--- src/rtl/fetch_control.sv ---
// Fetch-stage PC controller: boot vector, branch/stall handling, interrupt drain/vector and halt.
// Outputs are forced to the boot pattern while rst is low.
module fetch_control #(
    parameter int unsigned DRAIN_CYCLES = 3
) (
    input  logic       clk,
    input  logic       rst,
    input  logic       branch_taken,
    input  logic       stall_req,
    input  logic       int_req,
    input  logic       halt_req,
    output logic       pc_enable,
    output logic [1:0] pc_selection,
    output logic       flush_if,
    output logic       int_ack,
    output logic       save_pc,
    output logic       halted
);

    typedef enum logic [2:0] {StBoot, StRun, StDrain, StVector, StHalted} state_e;

    localparam logic [3:0] DrainLoad = 4'(DRAIN_CYCLES - 1);

    state_e     r_state, w_state_next;
    logic       r_int_pending, w_int_pending_next;
    logic [3:0] r_drain_cnt, w_drain_cnt_next;

    logic       w_en, w_flush, w_ack, w_save, w_halted;
    logic [1:0] w_sel;

    always_ff @(posedge clk or negedge rst) begin
        if (!rst) begin
            r_state       <= StBoot;
            r_int_pending <= 1'b0;
            r_drain_cnt   <= 4'd0;
        end else begin
            r_state       <= w_state_next;
            r_int_pending <= w_int_pending_next;
            r_drain_cnt   <= w_drain_cnt_next;
        end
    end

    always_comb begin
        w_state_next       = r_state;
        w_int_pending_next = r_int_pending;
        w_drain_cnt_next   = 4'd0;
        w_en               = 1'b0;
        w_sel              = 2'b00;
        w_flush            = 1'b0;
        w_ack              = 1'b0;
        w_save             = 1'b0;
        w_halted           = 1'b0;

        unique case (r_state)
            StBoot: begin
                w_en         = 1'b1;
                w_sel        = 2'b11;
                w_flush      = 1'b1;
                w_state_next = StRun;
            end
            StRun: begin
                if (branch_taken) begin
                    w_en    = 1'b1;
                    w_sel   = 2'b01;
                    w_flush = 1'b1;
                end else if (stall_req) begin
                    w_en = 1'b0;
                end else if (r_int_pending) begin
                    w_flush          = 1'b1;
                    w_drain_cnt_next = DrainLoad;
                    w_state_next     = StDrain;
                end else if (halt_req) begin
                    w_state_next = StHalted;
                end else begin
                    w_en = 1'b1;
                end
            end
            StDrain: begin
                w_flush = 1'b1;
                if (r_drain_cnt == 4'd0) begin
                    w_state_next = StVector;
                end else begin
                    w_drain_cnt_next = r_drain_cnt - 4'd1;
                end
            end
            StVector: begin
                w_en               = 1'b1;
                w_sel              = 2'b10;
                w_flush            = 1'b1;
                w_ack              = 1'b1;
                w_save             = 1'b1;
                w_int_pending_next = 1'b0;
                w_state_next       = StRun;
            end
            StHalted: begin
                w_halted = 1'b1;
                if (r_int_pending) begin
                    w_drain_cnt_next = DrainLoad;
                    w_state_next     = StDrain;
                end
            end
            default: w_state_next = StBoot;
        endcase

        // A new request beats the VECTOR clear so back-to-back interrupts survive.
        if (int_req) begin
            w_int_pending_next = 1'b1;
        end
    end

    assign pc_enable    = rst & w_en;
    assign pc_selection = rst ? w_sel : 2'b11;
    assign flush_if     = ~rst | w_flush;
    assign int_ack      = rst & w_ack;
    assign save_pc      = rst & w_save;
    assign halted       = rst & w_halted;

endmodule

--- config.mk ---
export PLATFORM = ihp-sg13g2
export DESIGN_NAME = fetch_control
export DESIGN_NICKNAME = d
export VERILOG_FILES = /design/src/rtl/fetch_control.sv
export SDC_FILE = /design/constraint.sdc
export NUM_CORES = 1
export LEC_CHECK = 0
export ABC_AREA = 1
export BUFFER_PORTS_ARGS = -buffer_cell sg13g2_buf_2
export CAP_MARGIN = 20
export CORE_AREA = 20 20 83 86
export DETAILED_ROUTE_END_ITERATION = 7
export DIE_AREA = 0 0 103 106
export PLACE_DENSITY = 0.47
export SYNTH_ARGS = -nofsm -noshare
export SYNTH_HDL_FRONTEND = slang
export SYNTH_SLANG_ARGS = --single-unit
--- constraint.sdc ---
create_clock -name clk -period 1 [get_ports clk]
set_clock_uncertainty 0.15 [all_clocks]
set_input_delay 0.05 -clock clk [delete_from_list [all_inputs] [get_ports clk]]
set_output_delay 0.05 -clock clk [all_outputs]
set_load 0.005 [all_outputs]
==> metrics.md, run 1 <==
| Metric | Value |
|---|---|
| Nets | 108 |
| Cell accounting for the most synthesized area | dfrbpq_1 |
| Critical path class | reg -> out |
| Status | finished with violations |
| Pre-Repair DR Iteration Count | 4 |
| Seq/Total Area, Yosys | 43.0% |
| Netlist cell types | 18 |
| Vias in the first global route | 530 |
| Fillers | 270 |
| Final setup violation count | 8 |
| ANT nets after route | 0 |
| Drt drc | 0 |
| Pwr dens | 1050 mW/mm² |
| Die X | 103 µm |
| Fin. max-slew vios | 0 |
| CP Max Fanout | 5 |
| Routed wire length | 1930 µm |
| Worst-Margin Slew | 148 ps |
| DR iter-0 viols | 22 |
| N_taps | 0 |
| Metal3 GRT Util | 3.32% |
| Die Height | about 110 µm |
| VDD IR max | 4.50 mV |
| Sink Count | 8 |
| Largest net degree at the start of global routing | 7 |
| Vias per cell | between 4 and 5 |
| Hold Vio Cnt, Final | 0 |
| Metal2 Track Usage GR | 8.00% |
| Gr busiest metal | Metal2 |
| DR vias | between 400 and 500 |
| GR Util All Layers | 2.65% |
| Clock buffer depth | 2 |
| Kind of start point of the critical path | register |
| CTS tree | done |
| Area contributors post-synth | dfrbpq_1, nor2_1, nand2_1, inv_1, nand3_1 |
| Max cap viols | 0 |
| Clk root buf | buf_2 |
| Min-delay worst type | in -> reg |
| Post-DP HPWL | 1460 µm |
| GR Layer Usage Metal4 | 0% |
| CP Capture Type | output pin |
| Worst slew margin | 94.1% |
| Initial core utilization | 24.1% |
| Min Hold Slack | slightly above 80 ps |
| IO Count | 13 |
| PortBufs | 12 |
| Core footprint | 0.00377 mm² |
| GRT Residual Overflow | 0 |
| Post-synth net total | 77 |
| Synthesized flop and latch total | 8 |
| Min setup slack post-route | -51.7 ps |
| Skew-Pair Late Insertion Delay | 150 ps |
| Min Clock Period, post-route | 1050 ps |
| Num rows | 16 |
| GP Congestion | 0.466 |
| Number of diodes | 0 |
| Setup TNS | -219 ps |
| Final cell utilization of the core | 32.5% |
| Initial antenna violation count | 0 |
| Period Utilization, post-route | 105% |
| Post-Syn Area | 911 µm² |
| Leakage power | 162 nW |
| Yosys warns | 1 |
| H-tree lvl count | 1 |
| Max-fanout violation count | 0 |
| Pwr Total | 0.00128 W |
| Critical path required time | 800 ps |
| First-pass GRT wire length | 3140 µm |
| Wire per inst | 19.3 µm |
| Post-Synthesis Cells | 71 |
| Violated checks | negative setup slack |
| RSZ-0062 raised after global routing | yes |
| Fraction of layout cells with a size suffix above 1 | 41.0% |
| Synth Area per Inst | 12.8 µm² |
| Top-area cell type share of the netlist area | 43.0% |
| Reg clk slew, reported paths | 60 ps |
| Pre-CTS setup slack | 23.5 ps |
| Highest clock rate | 951 MHz |
| P&R area growth vs syn | 34.5% |
| Arrival @ worst endpoint | 850 ps |
| Die area | 0.0109 mm² |
| Num CTS Buffers | 3 |
cells by family after synthesis:
kind of cell / after synthesis / share of synthesized area [%]
flip-flops: 8 / 43.0
buffers and inverters: 16 / 11.0
XOR/XNOR: 1 / 1.59
AND/OR/NAND/NOR: 38 / 35.9
AO/OA/AOI/OAI: 8 / 8.56
where the power goes:
part           switching [W]  internal, W  total (W)
clock              0.0000730    0.0000595   0.000133
sequential         0.0000595     0.000544   0.000604
combinational       0.000293     0.000256   0.000548
Yosys cell counts:
master,count
xor2_1,1
nor2_1,12
nand2_2,1
buf_1,1
nor3_2,1
o21ai_1,2
nor3_1,1
inv_1,13
dfrbpq_1,8
nor2_2,4
a21oi_1,4
nand2b_2,1
nand3_1,7
nand2b_1,1
nand2_1,10
inv_4,2
a21o_1,1
a22oi_1,1
sequential cells by signal, summed over array words and instances (netlist names):
| signal | flops |
|---|---|
| r_drain_cnt | 4 |
| r_int_pending | 1 |
| r_state | 3 |
critical path, stage by stage (launching register included):
cell and delay, ps:
dfrbpq_2 220, nor2_2 80, nand2_2 110, inv_2 40, nand3_1 80, a21oi_2 80
buf_2 80
stage by stage:
step | std cells | instance area [µm²]
final | 100 | 1220
after global routing | 100 | 1220
after CTS | 96 | 1160
after detailed placement | 86 | 1040
after global placement | 86 | 1040
after floorplan | 71 | 911
metal layers:
layer   vias up  wire length, µm
Metal5        -                0
Metal1      285                -
Metal4        0               14
Metal3        2              652
Metal2      203             1270
what timing repair did:
| action | CTS | global route |
|---|---|---|
| setup buffers | 5 | 4 |
| gates resized for setup | 9 | 7 |
| hold buffers | 2 | 0 |
| pin swaps | 3 | 8 |
| setup endpoints to repair | 6 | 13 |
| endpoints found under the hold margin | 4 | 0 |
layout by cell type, fill, tap and decap left out, types with 2 or more instances in the layout:
cell type      netlist  final
a21oi_2              0      3
buf_1                1      9
buf_2                0     18
dfrbpq_1             8      5
dfrbpq_2             0      3
dlygate4sd3_1        0      2
inv_1               13     12
inv_4                2      2
nand2_1             10      9
nand2_2              1      2
nand3_1              7      7
nor2_1              12      7
nor2_2               4      9
o21ai_1              2      2
area by class of cell:
class / instances / area, µm² / area share [%]
Inverter: 15 / 94.3 / 7.70
Timing Repair Buffer: 27 / 249 / 20.3
Multi-Input combinational cell: 47 / 457 / 37.3
Clock buffer: 3 / 27.2 / 2.22
Sequential cell: 8 / 397 / 32.4
worst paths after layout:
check	startpoint	to	slack (ps)	cells after the start
worst max-delay path	r_state[2]	pc_enable	-50	6
worst min-delay path	branch_taken	r_drain_cnt[1]	80	6
worst max register to register	r_state[1]	r_drain_cnt[0]	-20	5
worst min register to register	r_drain_cnt[3]	r_drain_cnt[3]	130	2
max in group asynchronous	rst	r_state[0]	270	2
min in group asynchronous	rst	r_state[2]	120	2
(Power assumes the default switching activity.)
==> inputs of run 2 (changes only) <==
--- a/config.mk
+++ b/config.mk
@@ -8,10 +8,11 @@
 export ABC_AREA = 1
 export BUFFER_PORTS_ARGS = -buffer_cell sg13g2_buf_2
 export CAP_MARGIN = 20
-export CORE_AREA = 20 20 83 86
+export CORE_AREA = 25 25 88 91
 export DETAILED_ROUTE_END_ITERATION = 7
-export DIE_AREA = 0 0 103 106
+export DIE_AREA = 0 0 113 116
 export PLACE_DENSITY = 0.47
+export RECOVER_POWER = 50
 export SYNTH_ARGS = -nofsm -noshare
 export SYNTH_HDL_FRONTEND = slang
 export SYNTH_SLANG_ARGS = --single-unit
==> metrics.md, run 2 (synthesis gave the netlist of run 1 again) <==
| Metric | Value |
|---|---|
| Status | completed (was finished with violations) |
| DR iter-0 viols | 29 (was 22) |
| Most frequent cells in the layout | buf_2, inv_1, nand2_1, nor2_1, buf_1 (was buf_2, inv_1, nand2_1, nor2_2, buf_1) |
| Num CTS Buffers | 3 (unchanged) |
| Sw Ratio | 32.6% (was 33.1%) |
| Setup TNS | 0 ps (was -219 ps) |
| Die Height | 116 µm (was 106 µm) |
| Clock share of power | 10.0% (was 10.3%) |
| Initial core utilization | 22.7% (was 24.1%) |
| Top Registers | r_drain_cnt x4, r_state x3, r_int_pending x1 (unchanged) |
| Final instance area | 0.00118 mm² (was 0.00122 mm²) |
| Min Hold Slack | 96.5 ps (was 82.5 ps) |
| Period Utilization, post-route | 99.1% (was 105%) |
| Vias in the first global route | 519 (was 530) |
| CTS tree | done (unchanged) |
| ANT nets after route | 0 (unchanged) |
| Pint | 0.000841 W (was 0.000859 W) |
| Wire per inst | 20.2 µm (was 19.3 µm) |
| Skew-Pair Late Insertion Delay | 150 ps (about the same) |
| Final cell utilization of the core | 29.3% (was 32.5%) |
| Flop pwr share | 48.8% (was 47.0%) |
| Vias per cell | 4.95 (was 4.90) |
| P&R area growth vs syn | 29.1% (was 34.5%) |
| Pwr dens | 1060 mW/mm² (was 1050 mW/mm²) |
| Die area | 0.0131 mm² (was 0.0109 mm²) |
| Largest reg by FF count | r_drain_cnt (unchanged) |
| GRT Residual Overflow | 0 (unchanged) |
| N_taps | 0 (unchanged) |
| Leakage power | 179 nW (was 162 nW) |
| Cells on worst reg2reg path | 7 (was 5) |
| Core footprint | 0.00401 mm² (was 0.00377 mm²) |
| Fin. max-slew vios | 0 (unchanged) |
| Drt drc | 0 (unchanged) |
| PortBufs | 12 (unchanged) |
| Combinational share of power | 41.2% (was 42.7%) |
| Min Clock Period, post-route | 991 ps (was 1050 ps) |
| H-tree lvl count | 1 (unchanged) |
| Post-DP HPWL | 1530 µm (was 1460 µm) |
| Final setup violation count | 0 (was 8) |
| DR vias | 480 (was 490) |
| First-pass GRT wire length | 3280 µm (was 3140 µm) |
| Reg clk slew, reported paths | 50 ps (was 60 ps) |
| Clock buffer depth | 2 (unchanged) |
| CP Max Fanout | 4 (was 5) |
| Num rows | 17 (was 16) |
| Max-fanout violation count | 0 (unchanged) |
| Sink Count | 8 (unchanged) |
| IO Count | 13 (unchanged) |
| Worst slew margin | 90.7% (was 94.1%) |
| CP Capture Type | register (was output pin) |
| Number of diodes | 0 (unchanged) |
| Die X | 113 µm (was 103 µm) |
| Min-delay worst type | in -> reg (unchanged) |
| Worst-Margin Slew | 234 ps (was 148 ps) |
| Min setup slack post-route | 8.77 ps (was -51.7 ps) |
| Kind of start point of the critical path | register (unchanged) |
| RSZ-0062 raised after global routing | yes (unchanged) |
| Critical path class | reg -> reg (was reg -> out) |
| Number of flip-flops in the largest register | 4 (unchanged) |
| VDD IR max | 10.2 mV (was 4.50 mV) |
| Routed wire length | 1960 µm (was 1930 µm) |
| Hold Vio Cnt, Final | 0 (unchanged) |
| Nets | 105 (was 108) |
| Fraction of layout cells with a size suffix above 1 | 36.1% (was 41.0%) |
| Critical path required time | 880 ps (was 800 ps) |
| GP Congestion | 0.453 (was 0.466) |
| Max cap viols | 0 (unchanged) |
| Dpl cell area | 0.00103 mm² (was 0.00104 mm²) |
| Largest net degree at the start of global routing | 9 (was 7) |
| Clk root buf | buf_2 (unchanged) |
| GR Util All Layers | 2.29% (was 2.65%) |
| Highest clock rate | 1010 MHz (was 951 MHz) |
| Pre-Repair DR Iteration Count | 4 (unchanged) |
| Pre-CTS setup slack | 37.1 ps (was 23.5 ps) |
| Hold Crit Depth | 6 (unchanged) |
| Initial antenna violation count | 0 (unchanged) |
| Most common cell after layout, fill and taps aside | buf_2 (unchanged) |
| Arrival @ worst endpoint | 880 ps (was 850 ps) |
| P_sw | 0.000407 W (was 0.000425 W) |
==> run 2: cell count changes in the layout (fill, tap and decap cells not counted), sizes merged <==
cell,delta
buf,-2
dlygate4sd3,-1
==> run 2: final timing paths <==
path	from	endpoint	slack, ps
max	r_state[2]	r_state[2]	9
min	branch_taken	r_drain_cnt[1]	100
max reg2reg	r_state[2]	r_state[2]	9
min reg2reg	r_drain_cnt[3]	r_drain_cnt[3]	130
max in group asynchronous	rst	r_state[2]	460
min in group asynchronous	rst	r_int_pending	220
==> run 2: worst max-delay path: stages (launching register included) <==
cell and delay (ps):
dfrbpq_2 210, nor2_2 80, nand2_2 80, buf_1 100, nor2_1 100, nor2_2 60
nand3_1 50, nand2_1 50
==> run 2: through the flow <==
stage,cells,total power (W)
after detailed placement,84,0.00103
after global routing,97,0.00136
final,97,0.00125
after floorplan,71,0.000878
after CTS,93,0.00122
after global placement,84,0.00102
==> run 2: power groups by stage <==
stage	logic, W	clock network (W)	registers [W]
after floorplan	0.000284	0	0.000594
after global placement	0.000415	0	0.000606
after detailed placement	0.000417	0	0.000609
after CTS	0.000478	0.000130	0.000608
after global routing	0.000594	0.000147	0.000616
final	0.000514	0.000125	0.000609
==> run 2: area by class of cell <==
cell class                      count  area (µm²)
Clock buffer                        3        27.2
Fill cell                         287        2830
Inverter                           15        92.5
Multi-Input combinational cell     47         445
Sequential cell                     8         397
Timing Repair Buffer               24         214
==> run 2: per-layer routing <==
layer	track usage [%]	routed length, µm
Metal2	6.26	1290
Metal3	3.19	643
Metal4	0	26
Metal5	0	0
==> run 2: repair_timing <==
item | 4_1_cts | 5_1_grt
setup endpoints to repair | 7 | 12
hold buffers | 1 | 0
hold endpoints to repair | 1 | 0
pin swaps | 3 | 4
setup buffers | 5 | 4
resized for setup | 7 | 3
gates cloned | 0 | 0
